<file path="src/rtl/riscv_biu_arb.sv">
// Two-port (imem/dmem) arbiter in front of a single BIU; holds the grant for a whole burst.
// Optional macro BIU_ARB_RR_EN selects round-robin arbitration instead of fixed D-over-I priority.
package riscv_biu_arb_pkg;
  typedef logic [2:0] biu_size_t;
  typedef logic [2:0] biu_prot_t;
  typedef enum logic [2:0] {
    SINGLE = 3'd0,
    INCR   = 3'd1,
    WRAP4  = 3'd2,
    INCR4  = 3'd3,
    WRAP8  = 3'd4,
    INCR8  = 3'd5,
    WRAP16 = 3'd6,
    INCR16 = 3'd7
  } biu_type_t;
endpackage

module riscv_biu_arb
  import riscv_biu_arb_pkg::*;
#(
  parameter int XLEN        = 32,
  parameter int PLEN        = XLEN,
  parameter int BIUTAG_SIZE = 1
) (
  input  logic                   clk_i,
  input  logic                   rst_ni,

  input  logic                   i_stb_i,
  output logic                   i_stb_ack_o,
  input  logic [PLEN-1:0]        i_adri_i,
  input  biu_size_t              i_size_i,
  input  biu_type_t              i_type_i,
  input  biu_prot_t              i_prot_i,
  input  logic                   i_we_i,
  input  logic                   i_lock_i,
  input  logic [XLEN-1:0]        i_d_i,
  input  logic [BIUTAG_SIZE-1:0] i_tagi_i,
  output logic [XLEN-1:0]        i_q_o,
  output logic                   i_ack_o,
  output logic                   i_err_o,
  output logic                   i_d_ack_o,

  input  logic                   d_stb_i,
  output logic                   d_stb_ack_o,
  input  logic [PLEN-1:0]        d_adri_i,
  input  biu_size_t              d_size_i,
  input  biu_type_t              d_type_i,
  input  biu_prot_t              d_prot_i,
  input  logic                   d_we_i,
  input  logic                   d_lock_i,
  input  logic [XLEN-1:0]        d_d_i,
  input  logic [BIUTAG_SIZE-1:0] d_tagi_i,
  output logic [XLEN-1:0]        d_q_o,
  output logic                   d_ack_o,
  output logic                   d_err_o,
  output logic                   d_d_ack_o,

  output logic                   biu_stb_o,
  input  logic                   biu_stb_ack_i,
  input  logic                   biu_d_ack_i,
  output logic [PLEN-1:0]        biu_adri_o,
  output biu_size_t              biu_size_o,
  output biu_type_t              biu_type_o,
  output biu_prot_t              biu_prot_o,
  output logic                   biu_we_o,
  output logic                   biu_lock_o,
  output logic [XLEN-1:0]        biu_d_o,
  output logic [BIUTAG_SIZE-1:0] biu_tagi_o,
  input  logic [XLEN-1:0]        biu_q_i,
  input  logic                   biu_ack_i,
  input  logic                   biu_err_i,

  output logic [1:0]             gnt_o
);

  typedef enum logic [1:0] {
    ST_IDLE = 2'd0,
    ST_ADDR = 2'd1,
    ST_DATA = 2'd2
  } state_t;

  state_t     state_q, state_d;
  logic [1:0] owner_q, owner_d;      // one-hot {D,I}
  logic [4:0] beat_cnt_q, beat_cnt_d;
  logic [1:0] arb_gnt;

  logic       own_stb, own_lock;
  biu_type_t  own_type;
  logic       in_addr, in_data, beat_evt, last_beat;

  function automatic logic [4:0] burst_len(input biu_type_t t);
    logic [4:0] len;
    unique case (t)
      WRAP4,  INCR4:  len = 5'd4;
      WRAP8,  INCR8:  len = 5'd8;
      WRAP16, INCR16: len = 5'd16;
      default:        len = 5'd1;
    endcase
    return len;
  endfunction

`ifdef BIU_ARB_RR_EN
  logic last_owner_q, last_owner_d;  // 1 = D won last

  always_comb begin
    arb_gnt = 2'b00;
    if (d_stb_i && i_stb_i) arb_gnt = last_owner_q ? 2'b01 : 2'b10;
    else if (d_stb_i)       arb_gnt = 2'b10;
    else if (i_stb_i)       arb_gnt = 2'b01;
  end

  assign last_owner_d = (|owner_d) ? owner_d[1] : last_owner_q;

  always_ff @(posedge clk_i) begin
    if (!rst_ni) last_owner_q <= 1'b1;
    else         last_owner_q <= last_owner_d;
  end
`else
  always_comb begin
    arb_gnt = 2'b00;
    if (d_stb_i)      arb_gnt = 2'b10;
    else if (i_stb_i) arb_gnt = 2'b01;
  end
`endif

  assign own_stb   = owner_q[1] ? d_stb_i  : (owner_q[0] & i_stb_i);
  assign own_lock  = owner_q[1] ? d_lock_i : (owner_q[0] & i_lock_i);
  assign own_type  = owner_q[1] ? d_type_i : i_type_i;

  assign in_addr   = (state_q == ST_ADDR);
  assign in_data   = (state_q == ST_DATA);
  assign beat_evt  = in_data & (biu_ack_i | biu_err_i);
  assign last_beat = beat_evt & (biu_err_i | (beat_cnt_q == 5'd1));

  always_comb begin
    state_d    = state_q;
    owner_d    = owner_q;
    beat_cnt_d = beat_cnt_q;
    unique case (state_q)
      ST_IDLE: begin
        if (|arb_gnt) begin
          state_d = ST_ADDR;
          owner_d = arb_gnt;
        end
      end
      ST_ADDR: begin
        if (!own_stb) begin
          state_d = ST_IDLE;
          owner_d = 2'b00;
        end else if (biu_stb_ack_i) begin
          state_d    = ST_DATA;
          beat_cnt_d = burst_len(own_type);
        end
      end
      ST_DATA: begin
        if (beat_evt) beat_cnt_d = beat_cnt_q - 5'd1;
        if (last_beat) begin
          beat_cnt_d = 5'd0;
          if (own_lock) begin
            state_d = ST_ADDR;
          end else if (|arb_gnt) begin
            state_d = ST_ADDR;
            owner_d = arb_gnt;
          end else begin
            state_d = ST_IDLE;
            owner_d = 2'b00;
          end
        end
      end
      default: begin
        state_d    = ST_IDLE;
        owner_d    = 2'b00;
        beat_cnt_d = 5'd0;
      end
    endcase
  end

  always_ff @(posedge clk_i) begin
    if (!rst_ni) begin
      state_q    <= ST_IDLE;
      owner_q    <= 2'b00;
      beat_cnt_q <= 5'd0;
    end else begin
      state_q    <= state_d;
      owner_q    <= owner_d;
      beat_cnt_q <= beat_cnt_d;
    end
  end

  always_comb begin
    biu_stb_o   = 1'b0;
    biu_adri_o  = '0;
    biu_size_o  = '0;
    biu_type_o  = SINGLE;
    biu_prot_o  = '0;
    biu_we_o    = 1'b0;
    biu_lock_o  = 1'b0;
    biu_d_o     = '0;
    biu_tagi_o  = '0;
    i_stb_ack_o = 1'b0;
    i_ack_o     = 1'b0;
    i_err_o     = 1'b0;
    i_d_ack_o   = 1'b0;
    d_stb_ack_o = 1'b0;
    d_ack_o     = 1'b0;
    d_err_o     = 1'b0;
    d_d_ack_o   = 1'b0;
    i_q_o       = biu_q_i;
    d_q_o       = biu_q_i;

    if (state_q != ST_IDLE) begin
      biu_stb_o = in_addr & own_stb;
      if (owner_q[1]) begin
        biu_adri_o = d_adri_i;
        biu_size_o = d_size_i;
        biu_type_o = d_type_i;
        biu_prot_o = d_prot_i;
        biu_we_o   = d_we_i;
        biu_lock_o = d_lock_i;
        biu_d_o    = d_d_i;
        biu_tagi_o = d_tagi_i;
      end else begin
        biu_adri_o = i_adri_i;
        biu_size_o = i_size_i;
        biu_type_o = i_type_i;
        biu_prot_o = i_prot_i;
        biu_we_o   = i_we_i;
        biu_lock_o = i_lock_i;
        biu_d_o    = i_d_i;
        biu_tagi_o = i_tagi_i;
      end
      // Acks only ever reach the owner; the other port sees zeros.
      d_stb_ack_o = owner_q[1] & in_addr & own_stb & biu_stb_ack_i;
      i_stb_ack_o = owner_q[0] & in_addr & own_stb & biu_stb_ack_i;
      d_ack_o     = owner_q[1] & in_data & biu_ack_i;
      i_ack_o     = owner_q[0] & in_data & biu_ack_i;
      d_err_o     = owner_q[1] & in_data & biu_err_i;
      i_err_o     = owner_q[0] & in_data & biu_err_i;
      d_d_ack_o   = owner_q[1] & biu_d_ack_i;
      i_d_ack_o   = owner_q[0] & biu_d_ack_i;
    end
  end

  assign gnt_o = owner_q;

`ifndef SYNTHESIS
  // Stray beats outside DATA are dropped by the arbiter; flag them without stopping simulation.
  a_beat_outside_data: assert property (@(posedge clk_i) disable iff (!rst_ni)
    (biu_ack_i || biu_err_i) |-> (state_q == ST_DATA))
    else $warning("biu ack/err outside DATA state ignored");
`endif

endmodule
</file>
<file path="config.mk">
export PLATFORM = asap7
export DESIGN_NAME = riscv_biu_arb
export DESIGN_NICKNAME = d
export VERILOG_FILES = /design/src/rtl/riscv_biu_arb.sv
export SDC_FILE = /design/constraint.sdc
export NUM_CORES = 1
export LEC_CHECK = 0
export ABC_AREA = 1
export BUFFER_PORTS_ARGS = -buffer_cell BUFx2_ASAP7_75t_R
export CAP_MARGIN = 0
export CORE_ASPECT_RATIO = 1.5
export CORE_MARGIN = 2
export CORE_UTILIZATION = 30
export CORNER = TC
export CTS_CLUSTER_SIZE = 24
export DETAILED_ROUTE_END_ITERATION = 16
export PLACE_DENSITY = 0.8
export SLEW_MARGIN = 20
export SYNTH_ARGS = -nofsm -noshare
export SYNTH_HDL_FRONTEND = slang
export SYNTH_SLANG_ARGS = --single-unit
</file>
<file path="constraint.sdc">
# times in ps, capacitances in fF
create_clock -name clk_i -period 350 [get_ports clk_i]
set_input_delay 70 -clock clk_i [delete_from_list [all_inputs] [get_ports clk_i]]
set_output_delay 70 -clock clk_i [all_outputs]
set_load 2 [all_outputs]
</file>
# Word level (Yosys, flattened, before mapping)
# Cells that the tools add are included.
# word_totals
register_bits	9
in_bits	192
output_inout_bits	151
word_cells	100
# classes
addsub	1
n_eq_ne	17
mux	48
bitwise_logic	22
n_reduce_logical	9
# op_table
cell	count
32-bit two-way mux	4
5-bit one-hot mux with 3 select lines	2
1-bit two-way mux	20
2-bit two-way mux	10
5-bit two-way mux	4
1-bit bitwise AND	19
3-bit two-way mux	6
3-bit == test (second input constant)	4
2-bit one-hot mux with 3 select lines	2
2-bit inequality test (second input constant)	5
4-bit AND reduction	2
2-bit OR reduction	4
3-bit by 2-bit == test with 1-bit output (second input constant)	2
5-bit by 1-bit == test with 1-bit output (second input constant)	1
5-bit by 1-bit subtractor with 5-bit output (second input constant)	1
3-bit by 1-bit inequality test with 1-bit output (second input constant)	1
3-bit inequality test (second input constant)	1
3-bit AND reduction	1
2-bit by 1-bit == test with 1-bit output (second input constant)	1
2-bit == test (second input constant)	1
2-bit logical NOT	1
2-bit by 1-bit inequality test with 1-bit output (second input constant)	1
1-bit OR	2
2-bit nonzero test	1
1-bit NOT	1

# Depth between registers and ports, before layout
# Gate-level depths: netlist of the first run.
# depth
word_depth	7
ltp_mapped	9
mapped_depth_nobuf	8

# Worst setup path before layout of the first run
# OpenSTA, ideal clock, no wires.
# synth_path
path_type	register to output
from	register state_q[1]
to	output port biu_adri_o[10]
t_arrival_ps	223.3
path_slack_ps	56.7
path_stages_with_launch	6
cell_sequence	DFFHQNx1 > NAND2x2 > BUFx2 > BUFx2 > OA21x2 > OA21x2
# synth_between
elab_chain_cells	2
# synth_lines
item	line_no	source
start, declared	82	state_t state_q, state_d;
start signal, assigned	184	state_q <= state_d;
2-bit nonzero test	211	if (state_q != ST_IDLE) begin
32-bit two-way mux	211	
end, declared	61	output logic [PLEN-1:0] biu_adri_o,
# No other way between the ends.

# Worst setup path in the final report of the first run
# layout_path
from	register state_q[0]
to	output port i_stb_ack_o
# layout_between
elab_chain_cells	5
word_cells_on_any_way	6
cone_classes	eq/ne (1); mux (1); bitwise (3); reduce/logical (1)
# layout_lines
item	line_no	source
2-bit by 1-bit == test with 1-bit output	130	assign in_addr = (state_q == ST_ADDR);
1-bit bitwise AND (3 in series)	234	i_stb_ack_o = owner_q[0] & in_addr & own_stb & biu_stb_ack_i;
1-bit two-way mux *	211	
end, declared	29	output logic i_stb_ack_o,
# Mark *: on every way between the ends. The rest lies on a longest branch, timed or not.

==> impl_results.rst, run 1 <==
.. list-table::
   :header-rows: 1

   * - Metric
     - Value
   * - Total GRT Usage
     - 7.75%
   * - Die W
     - 13.0 um
   * - Largest net degree at the start of global routing
     - 57
   * - Vertical die dimension
     - 17.5 um
   * - Nets
     - 724
   * - Via count of the first global-routing pass
     - 3978
   * - Fraction of final layout cells with drive strength greater than 1
     - 81.5%
   * - Hold Path Class
     - input port to flop
   * - Die footprint
     - 227 sq um
   * - Cell variety after synth
     - 26
   * - Wire length per cell
     - 2.49 um
   * - Worst Path Max Fanout
     - 5
   * - Number of buffers between clock root and the deepest sink
     - 2
   * - Clock Root Buffer
     - BUFx4
   * - Std-Cell Core Area
     - 118 sq um
   * - Outcome
     - completed
   * - Kind of start point of the critical path
     - flop
   * - Final GP Congestion
     - 0.554
   * - Warnings, synthesis
     - 1
   * - Effective utilization at floorplan
     - 30.8%
   * - Placement row count
     - 49
   * - Total DRC errors in the routed layout
     - 0
   * - Critical path data required time
     - 280 ps
   * - TNS Setup
     - 0 ps
   * - Iter 0 DRT Violations
     - 65
   * - Pwr dens
     - 4930 mW/mm^2
   * - Residual overflow from global routing
     - 0
   * - CTS tree
     - built
   * - Final worst path period need
     - 344 ps
   * - Overall routed net length
     - 1.57 mm
   * - Number of max-cap violations
     - 0
   * - Post-layout worst setup margin
     - 6.40 ps
   * - Total via count after detailed routing
     - 4044
   * - Clk slew on worst S/H paths
     - 15 ps
   * - Number of cells produced by synthesis
     - 364
   * - Area Overhead vs Synth
     - 41.9%
   * - Worst setup skew after layout
     - 1.48 ps
   * - Synth Net Count
     - 556
   * - Critical path type
     - flop to output pin
   * - Peak VDD IR
     - 1.16 mV
   * - Transition time at the pin with the least slew margin
     - 87.6 ps
   * - Register bit total from synthesis
     - 9
   * - Vias/cell
     - 6.43
   * - First-pass detailed-route iteration total
     - 4
   * - Buffers on Ports
     - 246
   * - Number of max-slew violations in the final report
     - 0
   * - Insertion delay to the later sink of the worst-skew pair
     - 47 ps
   * - I/O pin count
     - 343
   * - Cell area after technology mapping
     - 36.3 sq um
   * - RSZ-0062 raised after global routing
     - no
   * - Inserted Diodes
     - 0
   * - Clock buffer count from CTS
     - 3
   * - Maximum level of the CTS H-tree
     - 1
   * - Clock sink total
     - 9
   * - Average instance area after synthesis
     - 0.0996 sq um
   * - Part of the Yosys area used for sequential elements
     - 7.24%
   * - Final setup violation count
     - 0
   * - Worst slew slack as a fraction of its limit
     - 72.6%
   * - Detailed-placement wirelength estimate
     - 1.39 mm
   * - Standby leakage power
     - 0.0508 uW
   * - Maximum operating frequency
     - 2.91 GHz
   * - Antenna violation net count after detailed routing
     - 0
   * - Worst slack at placement
     - 52.3 ps
   * - Hold Fails Final Rpt
     - 0
   * - Fraction of the core area covered by cells at the end of the flow
     - 43.6%
   * - Crit path capture type
     - output pin
   * - Worst path arrival time
     - 274 ps
   * - Share of the clock period used by the worst path after layout
     - 98.2%
   * - Hold-fix buffers at CTS
     - 0
   * - First-pass GRT wire length
     - 2.23 mm
cells in the mapped netlist:
cell	instances	area [sq um]
NAND2x1	25	2.19
INVx1	14	0.612
AO21x1	2	0.175
INVx3	3	0.219
XOR2x2	2	0.321
BUFx12f	2	0.525
OAI21x1	11	1.28
AND3x1	10	0.875
AND2x2	3	0.262
AOI22x1	1	0.146
BUFx6f	1	0.146
INVx5	1	0.102
DFFHQNx1	9	2.62
AOI21x1	13	1.52
AND4x1	1	0.102
OR3x1	1	0.0875
NOR2x2	4	0.583
AOI211x1	1	0.175
NOR3x1	2	0.321
OA21x2	151	15.4
NOR2x1	5	0.437
NAND2x2	3	0.437
INVx2	3	0.175
BUFx2	89	6.49
OR2x2	1	0.0875
NAND3x1	6	0.962
stage by stage:
stage | area (sq um) | cells | hold slack [ps] | power [uW]
finish | 51.5 | 629 | 47.1 | 254
global route | 51.5 | 629 | 48.4 | 264
CTS | 51.4 | 628 | 46.5 | 255
detailed placement | 50.9 | 623 | 75.3 | 226
global placement | 50.9 | 623 | 73.4 | 223
floorplan | 36.3 | 364 | 71.8 | 179
report_power, final:
part / internal [uW] / leakage [uW] / total [uW] / switching, uW
combinational: 105 / 0.0482 / 189 / 84.0
clock: 18.1 / 0.000426 / 29.2 / 11.1
sequential: 33.3 / 0.00216 / 35.9 / 2.61
cell families after synthesis:
| family | count (synthesis) | share of synthesized area, % |
|---|---|---|
| flip-flops | 9 | 7.24 |
| AND/OR/NAND/NOR | 61 | 17.5 |
| XOR/XNOR | 2 | 0.885 |
| buffers and inverters | 113 | 22.8 |
| AO/OA/AOI/OAI | 179 | 51.6 |
per-layer routing:
metal / wire [um] / vias to the layer above / part of all wire (%) / track usage, %
M3: 657 / 348 / 42 / 14.7
M7: 0 / - / 0 / 0
M6: 6 / 0 / 0.38 / 0.334
M2: 465 / 1935 / 30 / 13.6
M1: - / 1514 / - / -
M4: 200 / 215 / 13 / 3.34
M5: 238 / 32 / 15 / 6.41
path summary, 6_finish.rpt:
path	depth (start not counted)	slack, ps	startpoint	end
max	6	6	state_q[0]	i_stb_ack_o
min	3	47	rst_ni	beat_cnt_q[2]
max reg2reg	7	80	gnt_o[1]	gnt_o[0]
min reg2reg	3	76	beat_cnt_q[3]	beat_cnt_q[3]
repair_timing:
| action | CTS | global route |
|---|---|---|
| resized for setup | 1 | 1 |
| endpoints found under the setup margin | 1 | 8 |
| setup buffers | 1 | 1 |
worst max-delay path, cell delays in order (launching register included):
cell and delay [ps]:
DFFHQNx2 73, BUFx3 32, NOR2x2 19, INVx3 16, AOI21x1 30, AND3x1 32, BUFx2 22
layout make-up:
| type | count | area [sq um] |
|---|---|---|
| fillers | 633 | 66.4 |
| multi-input cells | 242 | 25.4 |
| repair buffers | 255 | 19.1 |
| well taps | 98 | 2.86 |
| flip-flops and latches | 9 | 2.67 |
| inverters | 21 | 1.11 |
| clock buffers | 4 | 0.379 |
sequential cells by signal (all words and copies together) (netlist names):
name,flops
state_q,2
beat_cnt_q,5
gnt_o,2
cell usage in the layout (no fill, tap or decap):
cell / Yosys / layout
NOR2x2: 4 / 4
NOR3x1: 2 / 2
XOR2x2: 2 / 2
OR2x2: 1 / 1
AND4x1: 1 / 1
AND3x1: 10 / 10
INVx1: 14 / 14
AND2x2: 3 / 3
INVx2: 3 / 3
BUFx2: 89 / 247
DFFHQNx2: 0 / 3
BUFx4: 0 / 3
INVx5: 1 / 1
OA21x2: 151 / 151
AOI211x1: 1 / 1
AOI22x1: 1 / 1
AO21x1: 2 / 2
INVx3: 3 / 3
NAND3x1: 6 / 6
AOI21x1: 13 / 13
NOR2x1: 5 / 5
BUFx10: 0 / 1
BUFx6f: 1 / 4
OAI21x1: 11 / 11
DFFHQNx1: 9 / 6
NAND2x1: 25 / 25
OR3x1: 1 / 1
BUFx3: 0 / 4
NAND2x2: 3 / 3
Note: power is estimated with default switching activity, not from simulation.
==> run 2: changes to the inputs <==
--- a/config.mk
+++ b/config.mk
@@ -10,11 +10,11 @@
 export CAP_MARGIN = 0
 export CORE_ASPECT_RATIO = 1.5
 export CORE_MARGIN = 2
-export CORE_UTILIZATION = 30
+export CORE_UTILIZATION = 36
 export CORNER = TC
 export CTS_CLUSTER_SIZE = 24
 export DETAILED_ROUTE_END_ITERATION = 16
-export PLACE_DENSITY = 0.8
+export PLACE_DENSITY = 0.9
 export SLEW_MARGIN = 20
 export SYNTH_ARGS = -nofsm -noshare
 export SYNTH_HDL_FRONTEND = slang
==> run 2 against run 1 <==
Flip-flop and latch count is the same. Setup slack lost 3.0 ps. Sequential share of layout area is essentially flat. Die area shrank 12%. Global-route usage grew 0.99 points. Register-to-register slack is essentially flat. Total power grew 0.22%. Clock power is essentially flat. Critical path depth shrank 1. Count of clock-buffer cells in the layout is the same. Combinational power is essentially flat. Largest cell class unchanged. Largest power group unchanged.
==> impl_results.rst, run 2 (same netlist as run 1, synthesis figures left out) <==
.. list-table::
   :header-rows: 1

   * - Metric
     - Value
   * - Number of max-slew violations in the final report
     - 0 (unchanged)
   * - Nets
     - 730 (+0.83%)
   * - First-pass detailed-route iteration total
     - 3 (-1)
   * - Total net switching power
     - 98.0 uW (+0.22%)
   * - TNS Setup
     - 0 ps (unchanged)
   * - Maximum level of the CTS H-tree
     - 1 (unchanged)
   * - Detailed-placement wirelength estimate
     - 1.37 mm (-1.3%)
   * - Total via count after detailed routing
     - 4089 (+1.1%)
   * - Kind of start point of the critical path
     - flop
   * - Worst slew slack as a fraction of its limit
     - 60.6% (-12 points)
   * - Number of cells on the worst hold path
     - 3 (unchanged)
   * - Clk slew on worst S/H paths
     - 15 ps (about the same)
   * - Finished Layout Cells
     - 625 (-0.64%)
   * - Int Power
     - 156 uW (+0.23%)
   * - Overall routed net length
     - 1.56 mm (-0.89%)
   * - RSZ-0062 raised after global routing
     - no
   * - Std-Cell Core Area
     - 96.2 sq um (-18%)
   * - Area Overhead vs Synth
     - 42.3%
   * - Hold Path Class
     - input port to flop
   * - Clock Root Buffer
     - BUFx4
   * - Placement row count
     - 44 (-10%)
   * - Antenna violation net count after detailed routing
     - 0 (unchanged)
   * - Post-layout worst setup margin
     - 3.43 ps (-2.98 ps)
   * - Largest net degree at the start of global routing
     - 66 (+16%)
   * - Outcome
     - completed
   * - M2 Track Usage GR
     - 14.1% (+0.51 points)
   * - Fraction of final layout cells with drive strength greater than 1
     - 81.6% (about the same)
   * - Standard cell with the maximum stage delay on the critical path
     - DFFHQNx2
   * - Wire length per cell
     - 2.49 um (-0.26%)
   * - Insertion delay to the later sink of the worst-skew pair
     - 47 ps (about the same)
   * - Critical path data required time
     - 280 ps (about the same)
   * - Worst path arrival time
     - 277 ps (+3 ps)
   * - I/O pin count
     - 343 (unchanged)
   * - Layer with the highest usage
     - M3
   * - Final GP Congestion
     - 0.582 (+5.2%)
   * - Crit path capture type
     - output pin
   * - Hold-fix buffers at CTS
     - 0 (unchanged)
   * - Leading cell types in the layout, fill and taps excluded
     - BUFx2, OA21x2, NAND2x1
   * - Power share of the clock group
     - 11.5% (about the same)
   * - Peak VDD IR
     - 1.34 mV (+15%)
   * - Clock buffer count from CTS
     - 3 (unchanged)
   * - Combinational fraction of design power
     - 74.6% (+0.3 points)
   * - Placement Cell Area
     - 50.4 sq um (-0.92%)
   * - Largest reg by FF count
     - beat_cnt_q
   * - Critical path type
     - flop to output pin
   * - Vias/cell
     - 6.54 (+1.8%)
   * - Post-route cell area
     - 51.6 sq um (+0.31%)
   * - Cell Chain, Critical Path
     - NAND2x2 > BUFx6f > OA21x2 > OA21x2 > BUFx2
   * - Maximum operating frequency
     - 2.89 GHz (-0.86%)
   * - CTS tree
     - built
   * - Iter 0 DRT Violations
     - 81 (+25%)
   * - M3 usage in global routing
     - 17.3% (+2.6 points)
   * - Most frequent CP cell
     - OA21x2
   * - Die footprint
     - 199 sq um (-12%)
   * - Final setup violation count
     - 0 (unchanged)
   * - Transition time at the pin with the least slew margin
     - 126 ps (+38.5 ps)
   * - Via count of the first global-routing pass
     - 3959 (-0.48%)
   * - M4 usage
     - 4.93% (+1.6 points)
   * - Delay contributed by the slowest stage of the critical path
     - 74 ps (about the same)
   * - Worst Path Max Fanout
     - 46 (+41)
   * - Residual overflow from global routing
     - 0 (unchanged)
   * - Worst-case reg-to-reg path depth
     - 9 (+2)
   * - Inserted Diodes
     - 0 (unchanged)
   * - Clock sink total
     - 9 (unchanged)
   * - Number of max-cap violations
     - 0 (unchanged)
   * - Pwr dens
     - 4930 mW/mm^2 (about the same)
   * - Die W
     - 12.2 um (-6.0%)
   * - Hold Fails Final Rpt
     - 0 (unchanged)
   * - Final worst path period need
     - 347 ps (+2.98 ps)
   * - Number of buffers between clock root and the deepest sink
     - 2 (unchanged)
   * - Total DRC errors in the routed layout
     - 0 (unchanged)
   * - Most common cell after layout, fill and taps aside
     - BUFx2
   * - Buffers on Ports
     - 246 (unchanged)
   * - Effective utilization at floorplan
     - 37.7% (+6.9 points)
   * - Switching fraction of total power
     - 38.5% (about the same)
   * - Standby leakage power
     - 0.0517 uW (+1.8%)
   * - Share of the clock period used by the worst path after layout
     - 99.0% (+0.85 points)
   * - Buffers plus inverters on the worst setup path
     - 2 (-1)
   * - Placed instance count
     - 613 (-1.6%)
   * - Total GRT Usage
     - 8.74% (+0.99 points)
   * - Largest delay contributor family on the critical path
     - flip-flops
   * - Fraction of the core area covered by cells at the end of the flow
     - 53.6% (+10 points)
   * - Total number of cells along the worst setup path
     - 5 (-1)
   * - Worst setup skew after layout
     - 1.32 ps (-0.165 ps)
   * - Sequential share of power
     - 13.9% (-0.2 points)
   * - Vertical die dimension
     - 16.3 um (-6.7%)
   * - Worst slack at placement
     - 44.5 ps (-7.81 ps)
   * - First-pass GRT wire length
     - 2.23 mm (+0.13%)
   * - Max FFs per register
     - 5 (unchanged)
-- run 2: cell count changes in the layout (fill, tap and decap cells not counted) --
| cell | change |
|---|---|
| DFFHQNx2 | -1 |
| DFFHQNx1 | +1 |
| BUFx4f | +2 |
| BUFx3 | +6 |
| BUFx6f | -2 |
-- run 2: routing by layer --
layer / vias to the layer above / routed length, um
M1: 1526 / -
M2: 1992 / 430
M3: 331 / 678
M4: 219 / 203
M5: 21 / 238
M6: 0 / 4
M7: - / 0
-- run 2: layout make-up --
class | instances | area [sq um]
fillers | 507 | 44.6
multi-input cells | 242 | 25.4
repair buffers | 261 | 19.5
flip-flops and latches | 9 | 2.65
well taps | 88 | 2.57
inverters | 21 | 1.11
clock buffers | 4 | 0.379
-- run 2: power groups by stage --
stage | registers, uW | clock network (uW) | logic, uW
6_report | 35.4 | 29.3 | 190
4_1_cts | 35.4 | 29.2 | 188
5_1_grt | 35.6 | 30.2 | 198
3_5_place_dp | 36.6 | 0 | 187
3_3_place_gp | 36.6 | 0 | 184
2_1_floorplan | 35.4 | 0 | 144
-- run 2: tightest hold or removal path: stages --
cell and delay [ps]:
BUFx2 21, OAI21x1 9, AOI21x1 8
-- run 2: repair_timing --
action,in CTS,in global routing
setup buffers,1,7
resized for setup,4,0
endpoints found under the setup margin,67,50
-- run 2: final timing paths --
path | startpoint | end | slack, ps
setup / recovery | state_q[1] | biu_prot_o[1] | 3
hold / removal | rst_ni | beat_cnt_q[4] | 48
setup reg to reg | state_q[0] | beat_cnt_q[0] | 81
hold reg to reg | beat_cnt_q[3] | beat_cnt_q[3] | 77
-- run 2: through the flow --
stage	hold WS, ps	total power [uW]
finish	48.2	254
global route	49.2	263
CTS	48.3	253
detailed placement	76.6	224
global placement	73.5	221
floorplan	71.8	179
==> run 3: changes to the inputs <==
--- a/config.mk
+++ b/config.mk
@@ -9,12 +9,13 @@
 export BUFFER_PORTS_ARGS = -buffer_cell BUFx2_ASAP7_75t_R
 export CAP_MARGIN = 0
 export CORE_ASPECT_RATIO = 1.5
-export CORE_MARGIN = 2
+export CORE_MARGIN = 1.5
 export CORE_UTILIZATION = 36
 export CORNER = TC
 export CTS_CLUSTER_SIZE = 24
 export DETAILED_ROUTE_END_ITERATION = 16
 export PLACE_DENSITY = 0.9
+export RECOVER_POWER = 50
 export SLEW_MARGIN = 20
 export SYNTH_ARGS = -nofsm -noshare
 export SYNTH_HDL_FRONTEND = slang
==> run 3 against run 2 <==
Global-route usage grew 0.49 points. Critical path depth did not move. Clock power is essentially flat. Flip-flop and latch count is the same. Via count fell by 1.5%. Largest cell class unchanged.
==> impl_results.rst, run 3 (same netlist as run 1, synthesis figures left out) <==
.. list-table::
   :header-rows: 1

   * - Metric
     - Value
   * - Die footprint
     - 171 sq um (-14%)
   * - Hold Path Class
     - input port to flop
   * - Clock buffer count from CTS
     - 3 (unchanged)
   * - Area Overhead vs Synth
     - 41.9%
   * - First-pass detailed-route iteration total
     - 4 (+1)
   * - Number of cells on the worst hold path
     - 3 (unchanged)
   * - Inserted Diodes
     - 0 (unchanged)
   * - Clock Root Buffer
     - BUFx4
   * - Fraction of final layout cells with drive strength greater than 1
     - 81.2% (-0.33 points)
   * - Clock sink total
     - 9 (unchanged)
   * - Iter 0 DRT Violations
     - 66 (-19%)
   * - Total GRT Usage
     - 9.23% (+0.49 points)
   * - Leading cell types in the layout, fill and taps excluded
     - BUFx2, OA21x2, NAND2x1
   * - Crit path capture type
     - output pin
   * - Worst setup startpoint
     - state_q[1]
   * - Clk slew on worst S/H paths
     - 15 ps (about the same)
   * - Overall routed net length
     - 1.42 mm (-9.0%)
   * - Hold Fails Final Rpt
     - 0 (unchanged)
   * - Number of max-slew violations in the final report
     - 0 (unchanged)
   * - Fraction of the core area covered by cells at the end of the flow
     - 51.9% (-1.7 points)
   * - Worst Path Max Fanout
     - 42 (-8.7%)
   * - Largest net degree at the start of global routing
     - 55 (-17%)
   * - Pwr dens
     - 4920 mW/mm^2 (-0.10%)
   * - Wire length per cell
     - 2.27 um (-8.7%)
   * - Total number of cells along the worst setup path
     - 5 (unchanged)
   * - Start point of the worst hold path
     - rst_ni
   * - Most common cell after layout, fill and taps aside
     - BUFx2
   * - Die W
     - 11.2 um (-8.2%)
   * - Most frequent CP cell
     - OA21x2
   * - Standby leakage power
     - 0.0515 uW (-0.43%)
   * - Final worst path period need
     - 339 ps (-7.49 ps)
   * - First-pass GRT wire length
     - 2.04 mm (-8.4%)
   * - Number of buffers between clock root and the deepest sink
     - 2 (unchanged)
   * - Buffers on Ports
     - 246 (unchanged)
   * - Effective utilization at floorplan
     - 36.6% (-1.1 points)
   * - Worst-case reg-to-reg path depth
     - 7 (-2)
   * - Delay contributed by the slowest stage of the critical path
     - 61 ps (-13 ps)
   * - Worst slew slack as a fraction of its limit
     - 68.0% (+7.4 points)
   * - Kind of start point of the critical path
     - flop
   * - Largest reg by FF count
     - beat_cnt_q
   * - Final GP Congestion
     - 0.563 (-3.4%)
   * - I/O pin count
     - 343 (unchanged)
   * - Number of max-cap violations
     - 0 (unchanged)
   * - Placement row count
     - 45 (+2.3%)
   * - Last element of the critical path
     - biu_adri_o[1]
   * - Nets
     - 726 (-0.55%)
   * - Outcome
     - completed
   * - Total via count after detailed routing
     - 4028 (-1.5%)
   * - Buffers plus inverters on the worst setup path
     - 2 (unchanged)
   * - RSZ-0062 raised after global routing
     - no
   * - Final setup violation count
     - 0 (unchanged)
   * - Peak VDD IR
     - 1.22 mV (-9.0%)
   * - Max FFs per register
     - 5 (unchanged)
   * - Cell Chain, Critical Path
     - NAND2x2 > BUFx3 > OA21x2 > OA21x2 > BUFx2
   * - Maximum operating frequency
     - 2.95 GHz (+2.2%)
   * - Min Hold Slack
     - 47.1 ps (-1.13 ps)
   * - Maximum level of the CTS H-tree
     - 1 (unchanged)
   * - TNS Setup
     - 0 ps (unchanged)
   * - Vertical die dimension
     - 15.3 um (-6.1%)
   * - Transition time at the pin with the least slew margin
     - 102 ps (-23.7 ps)
   * - Critical path data required time
     - 280 ps (about the same)
   * - Detailed-placement wirelength estimate
     - 1.23 mm (-10%)
   * - Antenna violation net count after detailed routing
     - 0 (unchanged)
   * - Critical path type
     - flop to output pin
   * - CTS tree
     - built
   * - Largest delay contributor family on the critical path
     - buffers and inverters
   * - Via count of the first global-routing pass
     - 3983 (+0.61%)
   * - Std-Cell Core Area
     - 99.1 sq um (+3.0%)
   * - Share of the clock period used by the worst path after layout
     - 96.9% (-2.1 points)
   * - Worst reg-to-reg setup slack
     - 81 ps (about the same)
   * - Total DRC errors in the routed layout
     - 0 (unchanged)
   * - Fill cells
     - 535 (+5.5%)
   * - Worst setup skew after layout
     - 1.40 ps (+0.0872 ps)
   * - Insertion delay to the later sink of the worst-skew pair
     - 47 ps (about the same)
   * - Capture point of the worst reg-to-reg path
     - beat_cnt_q[3]
   * - FF-to-FF Start
     - gnt_o[1]
   * - Worst path arrival time
     - 269 ps (-7 ps)
   * - Residual overflow from global routing
     - 0 (unchanged)
   * - Standard cell with the maximum stage delay on the critical path
     - DFFHQNx1
   * - Vias/cell
     - 6.47 (-1.2%)
## run 3: cell count changes in the layout (fill, tap and decap cells not counted)
cell and delta:
DFFHQNx2 -1, BUFx10 -1, DFFHQNx1 +1, BUFx3 -3
BUFx8 +1, BUFx16f +1, BUFx4f -2
## run 3: how the worst min path moves through the flow
| stage | end | slack, ps |
|---|---|---|
| finish | beat_cnt_q[3] | 47 |
| global route | beat_cnt_q[3] | 48 |
| CTS | beat_cnt_q[3] | 46 |
| detailed placement | beat_cnt_q[3] | 77 |
| global placement | beat_cnt_q[3] | 73 |
| floorplan | beat_cnt_q[3] | 72 |
## run 3: timing repair
action | 4_1_cts | 5_1_grt
hold buffers | 0 | 0
cloned | 0 | 1
setup endpoints to repair | 29 | 2
resized for setup | 3 | 1
setup buffers | 0 | 2
## run 3: area by class of cell
type,instances,area [sq um],area share [%]
repair buffers,257,19.3,37.6
multi-input cells,242,25.4,49.3
inverters,21,1.11,2.15
well taps,90,2.62,5.10
flip-flops and latches,9,2.64,5.13
clock buffers,4,0.379,0.737
## run 3: per-stage QoR
step	total power (uW)	setup slack (ps)	std cells	instance area [sq um]
final	253	10.9	623	51.5
after global routing	262	0.933	623	51.5
after CTS	252	1.34	620	51.0
after detailed placement	223	41.8	616	50.5
after global placement	220	45.5	616	50.5
after floorplan	179	56.7	364	36.3
## run 3: where the power goes
| group | internal, uW | total [uW] | leakage, uW | switching [uW] |
|---|---|---|---|---|
| registers | 33.1 | 35.2 | 0.00205 | 2.07 |
| logic | 105 | 189 | 0.0490 | 83.5 |
| clock network | 18.1 | 29.5 | 0.000426 | 11.4 |
## run 3: routing by layer
layer  up-vias  wire length [um]  GRT usage, %
M6           0                 7         0.563
M2        1924               400          15.7
M7           -                 0             0
M4         231               170          4.11
M3         331               638          18.6
M5          24               198          6.58
M1        1518                 -             -
## run 3: worst min-delay path: cells and delay by family
kind            cells  cell delay [ps]
buf+inv             1               20
compound gates      2               17
